Note: the PDK is modified. The flow below ran on IHP SG13G2 with a modified .lib file, in which the cells' delays, pin capacitances and power were randomly rescaled. The results are therefore not those of the original IHP SG13G2. The other PDK files (.lef, .gds, wire RC) are unchanged.

===== config.mk =====
export PLATFORM = ihp-sg13g2
export DESIGN_NAME = fu_allocator
export DESIGN_NICKNAME = d
export VERILOG_FILES = /design/src/rtl/fu_pkg.sv /design/src/rtl/fu_busy_timer.sv /design/src/rtl/fu_allocator.sv
export SDC_FILE = /design/constraint.sdc
export NUM_CORES = 1
export LEC_CHECK = 0
export BUFFER_PORTS_ARGS = -buffer_cell sg13g2_buf_4
export CAP_MARGIN = 40
export CORE_MARGIN = 35
export CORE_UTILIZATION = 47
export DETAILED_ROUTE_END_ITERATION = 8
export LIB_FILES = /design/modified/sg13g2_stdcell_typ_1p20V_25C.lib
export PLACE_DENSITY = 0.76
export SLEW_MARGIN = 20
export SYNTH_ARGS = -nofsm -noshare
export SYNTH_HDL_FRONTEND = slang
export SYNTH_HIERARCHICAL = 1
export SYNTH_SLANG_ARGS = --single-unit

===== constraint.sdc =====
create_clock -name clk -period 3.4 [get_ports clk]
set_input_delay 0.17 -clock clk [delete_from_list [all_inputs] [get_ports clk]]
set_output_delay 0.17 -clock clk [all_outputs]
set_load 0.005 [all_outputs]

===== src/rtl/fu_pkg.sv =====
// Shared constants, FU type encoding and the per-FU type map for the FU allocator.
package fu_pkg;

  localparam int NUM_FU  = 3;
  localparam int TAG_W   = 6;
  localparam int CNT_W   = 3;
  localparam int ALU_LAT = 1;
  localparam int MEM_LAT = 3;

  localparam int FU_ALU0 = 0;
  localparam int FU_ALU1 = 1;
  localparam int FU_MEM0 = 2;

  typedef enum logic {
    FU_ALU = 1'b0,
    FU_MEM = 1'b1
  } fu_type_e;

  function automatic fu_type_e fu_type_of(input int idx);
    case (idx)
      FU_ALU0: return FU_ALU;
      FU_ALU1: return FU_ALU;
      FU_MEM0: return FU_MEM;
      default: return FU_ALU;
    endcase
  endfunction

endpackage


===== src/rtl/fu_busy_timer.sv =====
// Occupancy countdown for one functional unit; done is high in the last busy cycle.
module fu_busy_timer
  import fu_pkg::*;
(
  input  logic             clk,
  input  logic             rst,
  input  logic             load,
  input  logic [CNT_W-1:0] load_val,
  input  logic [TAG_W-1:0] load_tag,
  input  logic             clear,
  output logic             busy,
  output logic             done,
  output logic [TAG_W-1:0] tag
);

  logic [CNT_W-1:0] cnt;

  // A squash beats a load so that a flushed cycle never leaves a live timer behind.
  always_ff @(posedge clk or posedge rst) begin
    if (rst) begin
      cnt <= '0;
      tag <= '0;
    end else if (clear) begin
      cnt <= '0;
    end else if (load) begin
      cnt <= load_val;
      tag <= load_tag;
    end else if (cnt != '0) begin
      cnt <= cnt - CNT_W'(1);
    end
  end

  assign busy = (cnt != '0);
  assign done = (cnt == CNT_W'(1));

endmodule


===== src/rtl/fu_allocator.sv =====
// Grants one issuing instruction per cycle to a free, type-compatible FU and
// drives the FU table's full next-state ready vector every cycle.
module fu_allocator
  import fu_pkg::*;
(
  input  logic                    clk,
  input  logic                    rst,
  input  logic [NUM_FU-1:0]       table_in,
  output logic [NUM_FU-1:0]       update_out,
  input  logic                    issue_valid,
  input  logic                    issue_type,
  input  logic [TAG_W-1:0]        issue_tag,
  output logic                    issue_grant,
  output logic [1:0]              issue_fu,
  input  logic                    flush,
  output logic [NUM_FU-1:0]       done_valid,
  output logic [NUM_FU*TAG_W-1:0] done_tag,
  output logic                    err
);

  fu_type_e          req_type;
  logic [NUM_FU-1:0] eligible;
  logic [NUM_FU-1:0] load;
  logic [NUM_FU-1:0] busy;
  logic [NUM_FU-1:0] done;
  logic [TAG_W-1:0]  tag_q [NUM_FU];
  logic [CNT_W-1:0]  load_val;
  logic              grant_any;
  logic [1:0]        grant_idx;

  assign req_type = fu_type_e'(issue_type);
  assign load_val = (req_type == FU_MEM) ? CNT_W'(MEM_LAT) : CNT_W'(ALU_LAT);

  always_comb begin
    eligible = '0;
    for (int f = 0; f < NUM_FU; f++) begin
      eligible[f] = table_in[f] && (fu_type_of(f) == req_type);
    end
  end

  // Scanning downwards lets the lowest eligible index win.
  always_comb begin
    grant_any = 1'b0;
    grant_idx = 2'd0;
    for (int f = NUM_FU - 1; f >= 0; f--) begin
      if (eligible[f]) begin
        grant_any = 1'b1;
        grant_idx = 2'(f);
      end
    end
  end

  assign issue_grant = issue_valid && !flush && !rst && grant_any;
  assign issue_fu    = issue_grant ? grant_idx : 2'd0;

  for (genvar f = 0; f < NUM_FU; f++) begin : g_fu
    assign load[f] = issue_grant && (grant_idx == 2'(f));

    fu_busy_timer u_timer (
      .clk      (clk),
      .rst      (rst),
      .load     (load[f]),
      .load_val (load_val),
      .load_tag (issue_tag),
      .clear    (flush),
      .busy     (busy[f]),
      .done     (done[f]),
      .tag      (tag_q[f])
    );

    assign done_tag[f*TAG_W +: TAG_W] = tag_q[f];
  end

  assign done_valid = done & ~{NUM_FU{flush | rst}};

  always_comb begin
    update_out = table_in;
    for (int f = 0; f < NUM_FU; f++) begin
      if (rst || flush) begin
        update_out[f] = 1'b1;
      end else if (load[f]) begin
        update_out[f] = 1'b0;
      end else if (done_valid[f]) begin
        update_out[f] = 1'b1;
      end
    end
  end

  // A table bit reading free while its timer still has more than one cycle to run is a bookkeeping fault.
  always_ff @(posedge clk or posedge rst) begin
    if (rst) begin
      err <= 1'b0;
    end else if (|(table_in & busy & ~done)) begin
      err <= 1'b1;
    end
  end

endmodule

===== ihp-sg13g2_excerpts/config.mk =====
# From ihp-sg13g2/config.mk (excerpt)
# The design's config.mk overrides what is set with ?=.
export DONT_USE_CELLS += \
sg13g2_lgcp_1 \
sg13g2_sighold \
sg13g2_slgcp_1 \
sg13g2_dfrbp_2
export CORE_MARGIN ?= 17.5
export PLACE_DENSITY ?= 0.65
export MIN_ROUTING_LAYER    ?= Metal2
export MAX_ROUTING_LAYER    ?= Metal5

===== ihp-sg13g2_excerpts/tech.lef =====
# From ihp-sg13g2/lef/sg13g2_tech.lef (excerpt)
LAYER Metal2
  TYPE ROUTING ;
  DIRECTION VERTICAL ;
  PITCH 0.48 ;
  WIDTH 0.20 ;
END Metal2
LAYER Metal3
  TYPE ROUTING ;
  DIRECTION HORIZONTAL ;
  PITCH 0.42 ;
  WIDTH 0.20 ;
END Metal3
LAYER Metal4
  TYPE ROUTING ;
  DIRECTION VERTICAL ;
  PITCH 0.48 ;
  WIDTH 0.20 ;
END Metal4
LAYER Metal5
  TYPE ROUTING ;
  DIRECTION HORIZONTAL ;
  PITCH 0.42 ;
  WIDTH 0.20 ;
END Metal5
# From ihp-sg13g2/lef/sg13g2_stdcell.lef (excerpt)
SITE CoreSite
  CLASS CORE ;
  SIZE 0.48 BY 3.78 ;
END CoreSite

===== ihp-sg13g2_excerpts/setRC.tcl =====
# From ihp-sg13g2/setRC.tcl (excerpt)
# kohm/um and pF/um, for estimates until the routed wires are extracted.
set_layer_rc -layer Metal2 -resistance 2.53519E-03 -capacitance 1.69121E-04
set_layer_rc -layer Metal3 -resistance 1.54329E-03 -capacitance 1.82832E-04
set_layer_rc -layer Metal4 -resistance 6.31424E-04 -capacitance 1.66454E-04
set_layer_rc -layer Metal5 -resistance 6.84051E-04 -capacitance 8.57431E-05
set_wire_rc -signal -resistance 2.07259E-03 -capacitance 1.73072E-04
set_wire_rc -clock -resistance 2.48603E-03 -capacitance 1.44812E-04

===== ihp-sg13g2_excerpts/modified/cells.lib =====
/* modified .lib: these are not the original PDK's values */
/* Excerpt of the modified library that the flow read. Cells: for some kinds of gate, the type with
   the most total area after synthesis of the first run. It also covers part of the worst setup path
   after layout of the first run. Some of that path's arcs have their delay table, with only the
   index points near the path's slews and loads. Where several tables fit an arc's edges, the
   slowest sets its delay; tables that set no delay on this path are left out. The other tables are
   samples, cut to their first index points. Everything else is left out. */
/* /design/modified/sg13g2_stdcell_typ_1p20V_25C.lib (modified) */
library (sg13g2_stdcell_typ_1p20V_25C) {
  delay_model : table_lookup;
  capacitive_load_unit (1,pf);
  leakage_power_unit : "1pW";
  time_unit : "1ns";
  voltage_unit : "1V";
  nom_voltage : 1.2;
  power_lut_template (POWER_7x7ds1) {
    variable_1 : input_transition_time;
    variable_2 : total_output_net_capacitance;
  }
  lu_table_template (TIMING_DELAY_7x7ds1) {
    variable_1 : input_net_transition;
    variable_2 : total_output_net_capacitance;
  }
  power_lut_template (passive_POWER_7x1ds1) {
    variable_1 : input_transition_time;
  }
  cell (sg13g2_a21oi_1) {
    area : 9.072;
    cell_leakage_power : 82.4234;
    pin (Y) {
      direction : "output";
      function : "!((A1*A2)+B1)";
      timing () {
        related_pin : "A1";
        timing_sense : negative_unate;
        timing_type : combinational;
        cell_rise (TIMING_DELAY_7x7ds1) {
          index_1 ("0.0186, 0.0966, 0.174");
          index_2 ("0.001, 0.0234");
          values ( \
            "0.0440956, 0.167981", \
            "0.0682889, 0.198492", \
            "0.0815324, 0.224145" \
          );
        }
      }
    }
    pin (A1) {
      direction : "input";
      capacitance : 0.00337559;
    }
    pin (A2) {
      direction : "input";
      capacitance : 0.00341543;
    }
    pin (B1) {
      direction : "input";
      capacitance : 0.00322368;
    }
  }
  cell (sg13g2_and2_1) {
    area : 9.072;
    cell_leakage_power : 105.96;
    pin (X) {
      direction : "output";
      function : "(A*B)";
      timing () {
        related_pin : "A";
        timing_sense : positive_unate;
        timing_type : combinational;
        cell_rise (TIMING_DELAY_7x7ds1) {
          index_1 ("0.0186, 0.0966");
          index_2 ("0.001, 0.0234, 0.039");
          values ( \
            "0.0464082, 0.0945574, 0.125149", \
            "0.068941, 0.117772, 0.14831" \
          );
        }
      }
    }
    pin (A) {
      direction : "input";
      capacitance : 0.00269511;
    }
    pin (B) {
      direction : "input";
      capacitance : 0.00268829;
    }
  }
  cell (sg13g2_buf_1) {
    area : 7.2576;
    pin (X) {
      direction : "output";
      function : "A";
      timing () {
        related_pin : "A";
        timing_sense : positive_unate;
        timing_type : combinational;
        cell_fall (TIMING_DELAY_7x7ds1) {
          index_1 ("0.0186, 0.0966, 0.174");
          index_2 ("0.0234, 0.039, 0.0648");
          values ( \
            "0.115443, 0.152768, 0.21418", \
            "0.152086, 0.189481, 0.250942", \
            "0.174906, 0.212419, 0.274043" \
          );
        }
      }
    }
    pin (A) {
      direction : "input";
      capacitance : 0.00215022;
    }
  }
  cell (sg13g2_buf_4) {
    area : 14.5152;
    pin (X) {
      direction : "output";
      function : "A";
      timing () {
        related_pin : "A";
        timing_sense : positive_unate;
        timing_type : combinational;
        cell_fall (TIMING_DELAY_7x7ds1) {
          index_1 ("0.0186, 0.0966");
          index_2 ("0.001, 0.0936");
          values ( \
            "0.0668157, 0.135511", \
            "0.106834, 0.176609" \
          );
        }
      }
    }
    pin (A) {
      direction : "input";
      capacitance : 0.00351704;
    }
  }
  cell (sg13g2_buf_8) {
    area : 23.5872;
    cell_leakage_power : 1004.4;
    pin (X) {
      direction : "output";
      function : "A";
    }
    pin (A) {
      direction : "input";
      capacitance : 0.00813749;
    }
  }
  cell (sg13g2_dfrbpq_1) {
    area : 48.9888;
    cell_leakage_power : 367.572;
    pin (Q) {
      direction : "output";
      function : "IQ";
      timing () {
        related_pin : "CLK";
        timing_sense : non_unate;
        timing_type : rising_edge;
        cell_rise (TIMING_DELAY_7x7ds1) {
          index_1 ("0.0186, 0.0966, 0.174");
          index_2 ("0.001, 0.0234, 0.039");
          values ( \
            "0.15006, 0.212694, 0.254277", \
            "0.186128, 0.249314, 0.291009", \
            "0.21077, 0.27384, 0.315524" \
          );
        }
      }
    }
    pin (CLK) {
      direction : "input";
      capacitance : 0.00371137;
      internal_power () {
        rise_power (passive_POWER_7x1ds1) {
          index_1 ("0.0186, 0.0966");
          values ( \
            "0.00994212, 0.00959445" \
          );
        }
      }
    }
    pin (D) {
      direction : "input";
      capacitance : 0.00190229;
    }
    pin (RESET_B) {
      direction : "input";
      capacitance : 0.00681612;
    }
    ff (IQ,IQN) {
      clear : "RESET_B'";
      clocked_on : "CLK";
      next_state : "D";
    }
  }
  cell (sg13g2_inv_1) {
    area : 5.4432;
    cell_leakage_power : 64.2633;
    pin (Y) {
      direction : "output";
      function : "!(A)";
      timing () {
        related_pin : "A";
        timing_sense : negative_unate;
        timing_type : combinational;
        cell_rise (TIMING_DELAY_7x7ds1) {
          index_1 ("0.0186, 0.0966, 0.174");
          index_2 ("0.001, 0.0234");
          values ( \
            "0.013984, 0.0577299", \
            "0.0270867, 0.0866177", \
            "0.0336323, 0.1095" \
          );
        }
      }
    }
    pin (A) {
      direction : "input";
      capacitance : 0.00378503;
    }
  }
  cell (sg13g2_mux2_1) {
    area : 18.144;
    cell_leakage_power : 251.266;
    pin (X) {
      direction : "output";
      function : "(!S*A0)+(S*A1)";
      timing () {
        related_pin : "S";
        timing_sense : negative_unate;
        timing_type : combinational;
        when : "(A0 * !A1)";
        cell_fall (TIMING_DELAY_7x7ds1) {
          index_1 ("0.174, 0.3294");
          index_2 ("0.001, 0.0234");
          values ( \
            "0.220323, 0.295434", \
            "0.255111, 0.33033" \
          );
        }
      }
      internal_power () {
        related_pin : "S";
        rise_power (POWER_7x7ds1) {
          index_1 ("0.0186, 0.0966");
          index_2 ("0.001, 0.0234, 0.039");
          values ( \
            "0.00771525, 0.00803876, 0.00806214", \
            "0.00763762, 0.00794472, 0.00799436" \
          );
        }
      }
    }
    pin (A0) {
      direction : "input";
      capacitance : 0.00383716;
    }
    pin (A1) {
      direction : "input";
      capacitance : 0.00398076;
    }
    pin (S) {
      direction : "input";
      capacitance : 0.00696943;
    }
  }
  cell (sg13g2_nand2_1) {
    area : 7.2576;
    cell_leakage_power : 121.056;
    pin (Y) {
      direction : "output";
      function : "!(A*B)";
      timing () {
        related_pin : "A";
        timing_sense : negative_unate;
        timing_type : combinational;
        cell_rise (TIMING_DELAY_7x7ds1) {
          index_1 ("0.0186, 0.0966, 0.174");
          index_2 ("0.001, 0.0234");
          values ( \
            "0.0186288, 0.0712254", \
            "0.0358386, 0.106201", \
            "0.044427, 0.133913" \
          );
        }
      }
    }
    pin (A) {
      direction : "input";
      capacitance : 0.00343426;
    }
    pin (B) {
      direction : "input";
      capacitance : 0.00354396;
    }
  }
  cell (sg13g2_nor2_1) {
    area : 7.2576;
    cell_leakage_power : 107.801;
    pin (Y) {
      direction : "output";
      function : "!(A+B)";
    }
    pin (A) {
      direction : "input";
      capacitance : 0.00334475;
    }
    pin (B) {
      direction : "input";
      capacitance : 0.00321097;
    }
  }
  cell (sg13g2_nor2b_2) {
    area : 12.7008;
    pin (Y) {
      direction : "output";
      function : "!(A+!B_N)";
      timing () {
        related_pin : "B_N";
        timing_sense : positive_unate;
        timing_type : combinational;
        cell_rise (TIMING_DELAY_7x7ds1) {
          index_1 ("0.6408, 1.263");
          index_2 ("0.0468, 0.078");
          values ( \
            "0.454595, 0.564521", \
            "0.551161, 0.660706" \
          );
        }
      }
    }
    pin (A) {
      direction : "input";
      capacitance : 0.00623882;
    }
    pin (B_N) {
      direction : "input";
      capacitance : 0.00294852;
    }
  }
  cell (sg13g2_nor4_1) {
    area : 10.8864;
    pin (Y) {
      direction : "output";
      function : "!(A+B+C+D)";
      timing () {
        related_pin : "C";
        timing_sense : negative_unate;
        timing_type : combinational;
        cell_rise (TIMING_DELAY_7x7ds1) {
          index_1 ("0.0966, 0.174, 0.3294");
          index_2 ("0.0234, 0.039, 0.0648");
          values ( \
            "0.476272, 0.700687, 1.07086", \
            "0.506139, 0.730729, 1.10166", \
            "0.566376, 0.793195, 1.16411" \
          );
        }
      }
    }
    pin (A) {
      direction : "input";
      capacitance : 0.00328543;
    }
    pin (B) {
      direction : "input";
      capacitance : 0.0033033;
    }
    pin (C) {
      direction : "input";
      capacitance : 0.00326956;
    }
    pin (D) {
      direction : "input";
      capacitance : 0.00311585;
    }
  }
  cell (sg13g2_o21ai_1) {
    area : 9.072;
    cell_leakage_power : 120.308;
    pin (Y) {
      direction : "output";
      function : "!((A1+A2)*B1)";
      timing () {
        related_pin : "A1";
        timing_sense : negative_unate;
        timing_type : combinational;
        cell_rise (TIMING_DELAY_7x7ds1) {
          index_1 ("0.0186, 0.0966, 0.174");
          index_2 ("0.001, 0.0234, 0.039");
          values ( \
            "0.0521364, 0.174429, 0.258168", \
            "0.0743717, 0.199705, 0.283664", \
            "0.0888295, 0.221337, 0.305603" \
          );
        }
      }
      internal_power () {
        related_pin : "B1";
        rise_power (POWER_7x7ds1) {
          index_1 ("0.0186, 0.0966");
          index_2 ("0.001, 0.0234, 0.039");
          values ( \
            "0.00182971, 0.00238457, 0.00237633", \
            "0.00166401, 0.00212956, 0.00217166" \
          );
        }
      }
    }
    pin (A1) {
      direction : "input";
      capacitance : 0.00438302;
    }
    pin (A2) {
      direction : "input";
      capacitance : 0.00434278;
    }
    pin (B1) {
      direction : "input";
      capacitance : 0.00417252;
    }
  }
  cell (sg13g2_or3_2) {
    area : 14.5152;
    cell_leakage_power : 126.085;
    pin (X) {
      direction : "output";
      function : "(A+B+C)";
      timing () {
        related_pin : "A";
        timing_sense : positive_unate;
        timing_type : combinational;
        cell_rise (TIMING_DELAY_7x7ds1) {
          index_1 ("0.0186, 0.0966");
          index_2 ("0.001, 0.0468");
          values ( \
            "0.0491493, 0.0977632", \
            "0.0780417, 0.127122" \
          );
        }
      }
    }
    pin (A) {
      direction : "input";
      capacitance : 0.00323211;
    }
    pin (B) {
      direction : "input";
      capacitance : 0.00315192;
    }
    pin (C) {
      direction : "input";
      capacitance : 0.00299589;
    }
  }
  cell (sg13g2_tiehi) {
    area : 7.2576;
    cell_leakage_power : 63.8727;
    pin (L_HI) {
      direction : "output";
      function : "1";
    }
  }
}

The following results are with the modified .lib, not the original.
# Cells and area after synthesis of the first run, for the excerpt's cell types
synth_cell_usage:
  columns: ["lib_cell", "count", "area_um2"]
  rows:
  - ["dfrbpq_1", 28, 1371.7]
  - ["mux2_1", 18, 326.6]
  - ["o21ai_1", 9, 81.6]
  - ["nand2_1", 11, 79.8]
  - ["nor2_1", 10, 72.6]
  - ["buf_8", 3, 70.8]
  - ["a21oi_1", 7, 63.5]
  - ["and2_1", 6, 54.4]
  - ["inv_1", 8, 43.5]
  - ["or3_2", 3, 43.5]
  - ["nor2b_2", 3, 38.1]
  - ["nor4_1", 2, 21.8]
  - ["buf_1", 2, 14.5]
  - ["tiehi", 1, 7.3]
  - ["types not in the excerpt (9)", 22, 228.6]
  - ["total", 133, 2518.4]

# Cell delays on the worst setup path of the routed design of the first run
# Loads are pin plus wire capacitance. Wire resistance can move a delay away from a plain table lookup.
layout_launch:
  kind: "input to register"
  port_arrival_ns: 0.1700
layout_arcs:
  columns: ["lib_cell", "pins", "edges", "wire_delay_in_ns", "input_transition_ns", "load_pF", "cell_delay_ns", "t_out_ns"]
  rows:
  - ["buf_4", "A to X", "fall to fall", 0.0001, 0.0001, 0.0424, 0.0875, 0.2576]
  - ["buf_1", "A to X", "fall to fall", 0.0009, 0.0486, 0.0406, 0.1702, 0.4287]
  - ["nor4_1", "C to Y", "fall to rise", 0.0006, 0.1398, 0.0325, 0.6236, 1.0529]
  - ["nor2b_2", "B_N to Y", "rise to rise", 0.0004, 0.7067, 0.0516, 0.4814, 1.5347]
  - ["mux2_1", "S to X", "rise to fall", 0.0006, 0.2733, 0.0032, 0.2499, 1.7852]
layout_capture:
  t_arrival_ns: 1.7852
  t_required_ns: 3.5030
  slack_ns: 1.7177

The following results are with the modified .lib, not the original.
==> results of run 1 <==
cell type report:
class / instances / area, µm²
fillers: 263 / 1810
flip-flops and latches: 28 / 1370
multi-input cells: 90 / 1000
repair buffers: 45 / 624
clock buffers: 5 / 72.6
inverters: 8 / 43.5
tie cells: 6 / 43.5
path summary, 6_finish.rpt:
kind / slack (ps) / end / cells past startpoint
max: 1720 / g_fu[0].u_timer/tag[3] / 5
min: 130 / g_fu[1].u_timer/cnt[0] / 2
max reg2reg: 2640 / err / 5
min reg2reg: 320 / g_fu[2].u_timer/cnt[1] / 2
max in group asynchronous: 2850 / g_fu[0].u_timer/tag[5] / 3
min in group asynchronous: 170 / err / 2
critical path, cell delays in order:
cell and delay, ps:
buf_4 90, buf_1 170, nor4_1 620, nor2b_2 480
mux2_1 250
registers in the layout, summed over array words and instances, names as in the netlist:
register,cells
g_fu.u_timer/cnt,9
g_fu.u_timer/tag,18
err,1
stage by stage:
stage / hold slack (ps) / instances / setup slack (ps) / total power [W] / utilization [%]
2_1_floorplan: 221 / 137 / 1930 / 0.000492 / -
3_3_place_gp: 292 / 177 / 1530 / 0.000558 / 62.2
3_5_place_dp: 297 / 177 / 1480 / 0.000559 / 62.2
4_1_cts: 123 / 182 / 1710 / 0.000676 / 63.6
5_1_grt: 121 / 182 / 1620 / 0.000693 / 63.6
6_report: 126 / 182 / 1720 / 0.000671 / 63.6
cell usage in the layout, fill, tap and decap left out, types with 3 or more instances in the layout:
cell and instances:
buf_4 46, tiehi 3, nor2b_2 3, nor2_1 10
inv_1 8, buf_1 4, dfrbpq_1 28, nand2_1 11
mux2_1 18, tielo 3, a221oi_1 3, nor2b_1 5
o21ai_1 9, or3_2 3, and2_1 6, a21oi_1 7
nand2b_1 5
kinds of logic after synthesis:
logic type	after synthesis	synth area share [%]
flops	28	54.5
simple gates	53	19.4
buf+inv	13	5.12
other cells	2	0.576
compound gates	19	7.49
mux	18	13.0
per-layer routing:
layer	up-vias	routed length [µm]	GRT usage [%]
Metal4	0	61	0
Metal1	566	-	-
Metal2	471	2280	7.25
Metal5	-	0	0
Metal3	14	2860	6.45
power by group through the flow:
stage / combinational [W] / clock, W / sequential (W)
final: 0.0000940 / 0.000120 / 0.000457
after global routing: 0.000102 / 0.000132 / 0.000459
after CTS: 0.0000961 / 0.000122 / 0.000458
after detailed placement: 0.0000951 / 0 / 0.000464
after global placement: 0.0000949 / 0 / 0.000463
after floorplan: 0.0000305 / 0 / 0.000461
==> results.py, run 1 <==
metrics = {
    "cts": {
        "cts_setup_buffers": 0,
        "cts_max_level": 2,
        "cts_buffer_depth": 2,
        "worstSkewPairLatency_ps": 210,
        "cts_hold_buffers": 0,
        "post_cts_resized": 0,
        "ctsRootBufferMaster": "buf_4",
        "numCtsBuffers": 5,
        "cts_tree": "done",
        "clkSlewWorstSetupHoldPaths_ps": 60,
        "clock-sinks": 28,
    },
    "critical_path": {
        "crit_start": "flush",
        "worstSetupStartpointType": "input pin",
        "cp-end-kind": "flop",
        "r2r_start": "g_fu[2].u_timer/cnt[1]",
        "critPathMaxFanout": 8,
        "arrival_ps": 1790,
        "cp_data_required_time_ps": 3500,
        "path_class": "in -> reg",
    },
    "pwr": {
        "p_sw_w": 0.000130,
        "clkPwrFrac_pct": 17.9,
        "p_leak_nw": 146,
        "p_seq_share_pct": 68.1,
        "pwr-share-comb_pct": 14.0,
        "p_int_w": 0.000541,
        "ir_drop_uv": 1220,
        "p_sw_share_pct": 19.4,
        "power_density_nw_per_um2": 212,
    },
    "timing": {
        "setup_tns_ps": 0,
        "slew_viol_final": 0,
        "rsz0062_at_grt": "false",
        "slew-limit-headroom_pct": 70.0,
        "setup_viol": 0,
        "worst_pin_slew_ps": 751,
        "finalCritPeriodShare_pct": 49.5,
        "fmaxAchievable_ghz": 0.594,
        "fin_crit_ps": 1680,
        "fin_skew_ps": 2.06,
        "drv_fanout": 0,
        "hold_viol": 0,
    },
    "synthesis": {
        "yosysTopAreaCell": "dfrbpq_1",
        "avgSynthCellArea_um2": 18.9,
        "ys_top_cells_by_area": "dfrbpq_1, mux2_1, o21ai_1",
        "synth.most_common_cell": "dfrbpq_1",
        "yosysUniqueCellTypes": 23,
        "netlist_top_cells_count": "dfrbpq_1, mux2_1, nand2_1, nor2_1, o21ai_1",
        "ys_seq_area_share_pct": 54.5,
        "synth_seq_cells": 28,
        "synthCells": 133,
        "synth_area_um2": 2520,
        "synth_top_area_share_pct": 54.5,
        "yosysWarnings": 6,
        "synthFlopType": "dfrbpq_1",
    },
    "grt": {
        "grt_overflow_total": 0,
        "grt_start_max_net_pins": 9,
        "antenna_found_initial": 0,
        "first_global_vias": 1098,
        "grt_pass1_wl_mm": 7.50,
        "grt_usage_pct": 3.41,
    },
    "detailed_routing": {
        "via_per_inst": 5.77,
        "wl_per_cell_um": 28.5,
        "routed_wl_mm": 5.20,
        "drt_pass1_iterations": 4,
        "drt_iter0_drc": 64,
        "drc": 0,
        "vias": 1051,
        "postRouteAntennaNets": 0,
    },
    "worst_hold_path": {
        "min-delay-start": "flush",
        "min-delay-path-class": "in -> reg",
    },
    "final_layout": {
        "fin_nets": 198,
        "diodes": 0,
        "final_area_um2": 3160,
        "drive_gt1_share_pct": 29.1,
        "syn2layout_area_growth_pct": 25.4,
    },
    "floorplanning": {
        "die_w_um": 143,
        "dieHeight_um": 143,
        "n_tap_cell": 0,
        "initial_utilization_pct": 50.7,
        "num_io_pins": 42,
        "dieArea_um2": 20500,
        "row_count": 18,
        "coreArea_um2": 4960,
    },
    "run_status": {
        "outcome": "finished, final reports clean",
    },
    "flow_run": {
        "maxCapViolations": 0,
    },
    "place": {
        "dp_hpwl_mm": 4.40,
        "placed_cell_area_um2": 3090,
        "place_congestion": 0.562,
        "numPortBuffers": 41,
    },
}
No activity file was read; power rests on OpenSTA's default activity.
==> run 2, diff against run 1 <==
clock period = 1.6 ns   (was 3.4 ns; I/O delays follow)
The following results are with the modified .lib, not the original.
==> run 2 against run 1 <==
Net effect:
- total power rose by 110%
- die area unchanged
- critical endpoint is now g_fu[2].u_timer/tag[2]
- worst setup slack got worse by 1600 ps
- cell count up 2.7%
- worst hold slack worse by 65 ps
==> results.py, run 2 (synthesis results as in run 1) <==
metrics = {
    "worst_hold_path": {
        "min-delay-path-class": "in -> reg",
        "min_to": "err",
        "min-delay-start": "table_in[1]",
        "hold_depth": 3,
    },
    "final_layout": {
        "largest_reg_flops": 18,
        "fin_nets": 203,
        "final_cell_mix": "buf_4, dfrbpq_1, mux2_1, nand2_1, nor2_1",
        "top_regs": "g_fu.u_timer/tag (18), g_fu.u_timer/cnt (9), err (1)",
        "utilization_pct": 64.5,
        "top_register": "g_fu.u_timer/tag",
        "register_area_um2": 1370,
        "diodes": 0,
        "multi_input_area_um2": 1000,
        "fillers": 250,
        "layout_commonest_cell": "buf_4",
        "syn2layout_area_growth_pct": 27.2,
        "drive_gt1_share_pct": 28.3,
    },
    "floorplanning": {
        "initial_utilization_pct": 50.7,
        "row_count": 18,
        "num_io_pins": 42,
        "dieHeight_um": 143,
        "coreArea_um2": 4960,
        "die_w_um": 143,
        "n_tap_cell": 0,
        "dieArea_um2": 20500,
    },
    "timing": {
        "fmaxAchievable_ghz": 0.692,
        "fin_crit_ps": 1450,
        "worst_pin_slew_ps": 309,
        "drv_fanout": 0,
        "fin_ws_ps": 155,
        "hold_viol": 0,
        "fin_skew_ps": 2.00,
        "slew_viol_final": 0,
        "finalCritPeriodShare_pct": 90.3,
        "slew-limit-headroom_pct": 87.7,
        "setup_viol": 0,
        "setup_tns_ps": 0,
        "rsz0062_at_grt": "false",
    },
    "cts": {
        "cts_max_level": 2,
        "worstSkewPairLatency_ps": 220,
        "ctsRootBufferMaster": "buf_4",
        "clock-sinks": 28,
        "cts_buffer_depth": 2,
        "clkSlewWorstSetupHoldPaths_ps": 60,
        "cts_setup_buffers": 0,
        "cts_tree": "done",
        "numCtsBuffers": 5,
    },
    "detailed_routing": {
        "postRouteAntennaNets": 0,
        "via_per_inst": 5.65,
        "wl_per_cell_um": 29.3,
        "routed_wl_mm": 5.47,
        "wl_metal3_mm": 2.89,
        "drt_iter0_drc": 56,
        "drc": 0,
        "wirelength_metal2_mm": 2.57,
        "drt_pass1_iterations": 4,
        "vias": 1056,
        "wl_metal4_um": 12,
    },
    "critical_path": {
        "worstSetupStartpointType": "input pin",
        "rr_worst_depth": 5,
        "path_class": "in -> reg",
        "cp-end-kind": "flop",
        "arrival_ps": 1550,
        "r2r_start": "g_fu[2].u_timer/cnt[2]",
        "rr_endpoint": "err",
        "cp_data_required_time_ps": 1700,
        "critPathMaxFanout": 8,
        "rrSetupSlack_ps": 790,
    },
    "pwr": {
        "p_leak_nw": 144,
        "power_density_nw_per_um2": 446,
        "ir_drop_uv": 1080,
        "total_power_w": 0.00143,
    },
    "flow_run": {
        "maxCapViolations": 0,
    },
    "grt": {
        "antenna_found_initial": 0,
        "first_global_vias": 1123,
        "grt_usage_pct": 3.60,
        "grt_pass1_wl_mm": 7.92,
        "grt_overflow_total": 0,
        "grt_start_max_net_pins": 9,
    },
    "place": {
        "pre_cts_ws_ps": 302,
        "place_congestion": 0.557,
        "dp_hpwl_mm": 4.58,
        "numPortBuffers": 41,
    },
    "run_status": {
        "outcome": "finished, final reports clean",
    },
}
run 2: cell count changes in the layout (fill, tap and decap cells not counted), sizes merged:
| cell | delta |
|---|---|
| buf | +4 |
| dlygate4sd3 | +1 |
run 2: report_power, final:
part / total, W / switching [W] / internal, W
logic: 0.000199 / 0.0000825 / 0.000116
registers: 0.000971 / 0.0000313 / 0.000940
clock network: 0.000259 / 0.000164 / 0.0000953
run 2: final cells by class:
cell class	count	area share [%]
Timing Repair Buffer	50	20.9
Clock buffer	5	2.27
Multi-Input combinational cell	90	31.3
Inverter	8	1.36
Sequential cell	28	42.8
Tie cell	6	1.36
run 2: worst max path at each step:
stage | from | end | slack, ps | cells after the start
detailed placement | issue_type | g_fu[1].u_timer/tag[3] | 300 | 5
CTS | flush | g_fu[0].u_timer/tag[1] | 150 | 6
global placement | issue_type | g_fu[1].u_timer/tag[0] | 300 | 5
finish | flush | g_fu[2].u_timer/tag[2] | 150 | 7
global route | flush | g_fu[2].u_timer/tag[2] | 100 | 7
floorplan | issue_type | g_fu[1].u_timer/tag[0] | 220 | 5
run 2: critical path, stage by stage:
cell	delay, ps
dlygate4sd3_1	390
buf_4	100
buf_1	130
nor2_2	80
and4_1	200
nor2b_2	320
mux2_1	250
run 2: stage by stage:
step	std cells	instance area, µm²	hold slack, ps
floorplan	137	2550	131
global placement	181	3120	235
detailed placement	181	3120	235
CTS	187	3200	50.1
global route	187	3200	55.5
finish	187	3200	60.2
run 2: metal layers:
layer	track usage, %	vias to the layer above	share of wire, %
Metal5	0	-	0
Metal4	0	0	0.22
Metal3	6.66	6	53
Metal2	7.83	474	47
Metal1	-	576	-
run 2: repair_timing:
item,4_1_cts,5_1_grt
hold buffers,1,0
hold endpoints to repair,1,0
resized for setup,0,0
==> run 3, diff against run 2 <==
GPL_TIMING_DRIVEN = 0   (was default)
The following results are with the modified .lib, not the original.
==> run 3 against run 2 <==
Net effect:
- global-route usage fell by 0.13 points
- maximum frequency rose by 2.0%
- total power rose by 0.21%
- clock-buffer cell count did not move
- via count rose by 3.3%
- register-to-register slack improved by 30 ps
- cell count rose by 0.53%
- combinational power barely moved
- die area did not move
- cell area rose by 1.8%
- critical endpoint is now g_fu[0].u_timer/tag[0]
- largest cell class unchanged
- highest routed layer unchanged
==> results.py, run 3 (synthesis results as in run 1) <==
metrics = {
    "run_status": {
        "outcome": "finished, final reports clean",
    },
    "floorplanning": {
        "initial_utilization_pct": 50.7,
        "n_tap_cell": 0,
        "row_count": 18,
        "coreArea_um2": 4960,
        "num_io_pins": 42,
        "die_w_um": 143,
        "dieHeight_um": 143,
        "dieArea_um2": 20500,
    },
    "cts": {
        "cts_tree": "done",
        "worstSkewPairLatency_ps": 220,
        "cts_hold_buffers": 0,
        "clkSlewWorstSetupHoldPaths_ps": 60,
        "cts_buffer_depth": 2,
        "numCtsBuffers": 5,
        "clock-sinks": 28,
        "cts_setup_buffers": 0,
        "post_cts_resized": 0,
        "ctsRootBufferMaster": "buf_4",
        "cts_max_level": 2,
    },
    "final_layout": {
        "utilization_pct": 65.7,
        "drive_gt1_share_pct": 30.3,
        "syn2layout_area_growth_pct": 29.5,
        "top_register": "g_fu.u_timer/tag",
        "layout_commonest_cell": "buf_4",
        "final_area_um2": 3260,
        "fin_nets": 204,
        "fillers": 238,
        "largest_reg_flops": 18,
        "final_cell_mix": "buf_4, dfrbpq_1, mux2_1, nand2_1, nor2_1",
        "diodes": 0,
        "top_regs": "g_fu.u_timer/tag (18), g_fu.u_timer/cnt (9), err (1)",
    },
    "grt": {
        "grt_overflow_total": 0,
        "antenna_found_initial": 0,
        "first_global_vias": 1159,
        "grt_start_max_net_pins": 9,
        "grt_pass1_wl_mm": 7.60,
        "grt_usage_pct": 3.47,
    },
    "timing": {
        "drv_fanout": 0,
        "slew_viol_final": 0,
        "setup_viol": 0,
        "fmaxAchievable_ghz": 0.706,
        "slew-limit-headroom_pct": 72.4,
        "fin_ws_ps": 183,
        "fin_skew_ps": 2.99,
        "hold_slack_ps": 48.5,
        "finalCritPeriodShare_pct": 88.6,
        "rsz0062_at_grt": "false",
        "hold_viol": 0,
        "fin_crit_ps": 1420,
        "worst_pin_slew_ps": 692,
    },
    "worst_hold_path": {
        "hold_depth": 3,
        "min-delay-start": "table_in[0]",
        "min-delay-path-class": "in -> reg",
    },
    "place": {
        "place_congestion": 0.560,
        "pre_cts_ws_ps": -171,
        "numPortBuffers": 41,
        "placed_cell_area_um2": 3180,
        "dp_hpwl_mm": 4.32,
    },
    "critical_path": {
        "crit_start": "flush",
        "path_class": "in -> reg",
        "path_buf_inv": 3,
        "slowest_delay_ps": 610,
        "crit_family": "simple AND/OR/NAND/NOR gates",
        "critPathMaxFanout": 7,
        "cp_data_required_time_ps": 1710,
        "cpMaxStageDelayCell": "nor4_1",
        "path_depth": 6,
        "r2r_start": "g_fu[2].u_timer/cnt[1]",
        "crit_chain": "buf_4, buf_1, nor4_1, nor2b_2, buf_8, mux2_1",
        "arrival_ps": 1520,
        "rr_worst_depth": 5,
        "cp-end-kind": "flop",
        "worstSetupStartpointType": "input pin",
    },
    "detailed_routing": {
        "wl_metal3_mm": 3.00,
        "drt_pass1_iterations": 4,
        "wl_metal4_um": 35,
        "vias": 1091,
        "drt_iter0_drc": 35,
        "via_per_inst": 5.80,
        "routed_wl_mm": 5.21,
        "wirelength_metal2_mm": 2.18,
        "drc": 0,
        "postRouteAntennaNets": 0,
        "wl_per_cell_um": 27.7,
    },
    "flow_run": {
        "maxCapViolations": 0,
    },
    "pwr": {
        "p_leak_nw": 145,
        "ir_drop_uv": 2490,
        "power_density_nw_per_um2": 439,
    },
}
==> run 3: final timing paths <==
kind,slack [ps],to
hold reg to reg,310,err
setup / recovery,180,g_fu[0].u_timer/tag[0]
hold / removal,50,err
setup reg to reg,820,err
min in group asynchronous,80,err
max in group asynchronous,1140,g_fu[0].u_timer/tag[3]
==> run 3: worst min-delay path: stages <==
cell      delay (ps)
buf_4             70
nand3b_1          40
nand3_1           50
==> run 3: area by class of cell <==
type / instances / area [µm²] / area share, %
Multi-Input combinational cell: 90 / 1010 / 31.1
Buffer: 5 / 85.3 / 2.61
Inverter: 8 / 43.5 / 1.33
Timing Repair Buffer: 46 / 631 / 19.4
Clock buffer: 5 / 72.6 / 2.22
Sequential cell: 28 / 1370 / 42.0
Tie cell: 6 / 43.5 / 1.33
==> run 3: per-stage QoR <==
step           TNS, ps  std cells  power [W]
6_report             0        188    0.00143
4_1_cts              0        188    0.00144
5_1_grt              0        188    0.00148
3_3_place_gp      -349        178    0.00119
3_5_place_dp     -1270        183    0.00119
2_1_floorplan        0        137    0.00105
==> run 3: report_power, final <==
| part | switching, W | internal, W | total [W] |
|---|---|---|---|
| clock network | 0.000164 | 0.0000953 | 0.000259 |
| registers | 0.0000311 | 0.000940 | 0.000971 |
| logic | 0.0000857 | 0.000116 | 0.000202 |
==> run 3: per-layer routing <==
metal | share of wire, % | up-vias | global-route usage (%)
Metal1 | - | 581 | -
Metal2 | 42 | 500 | 6.92
Metal3 | 58 | 10 | 6.91
Metal4 | 0.67 | 0 | 0
Metal5 | 0 | - | 0
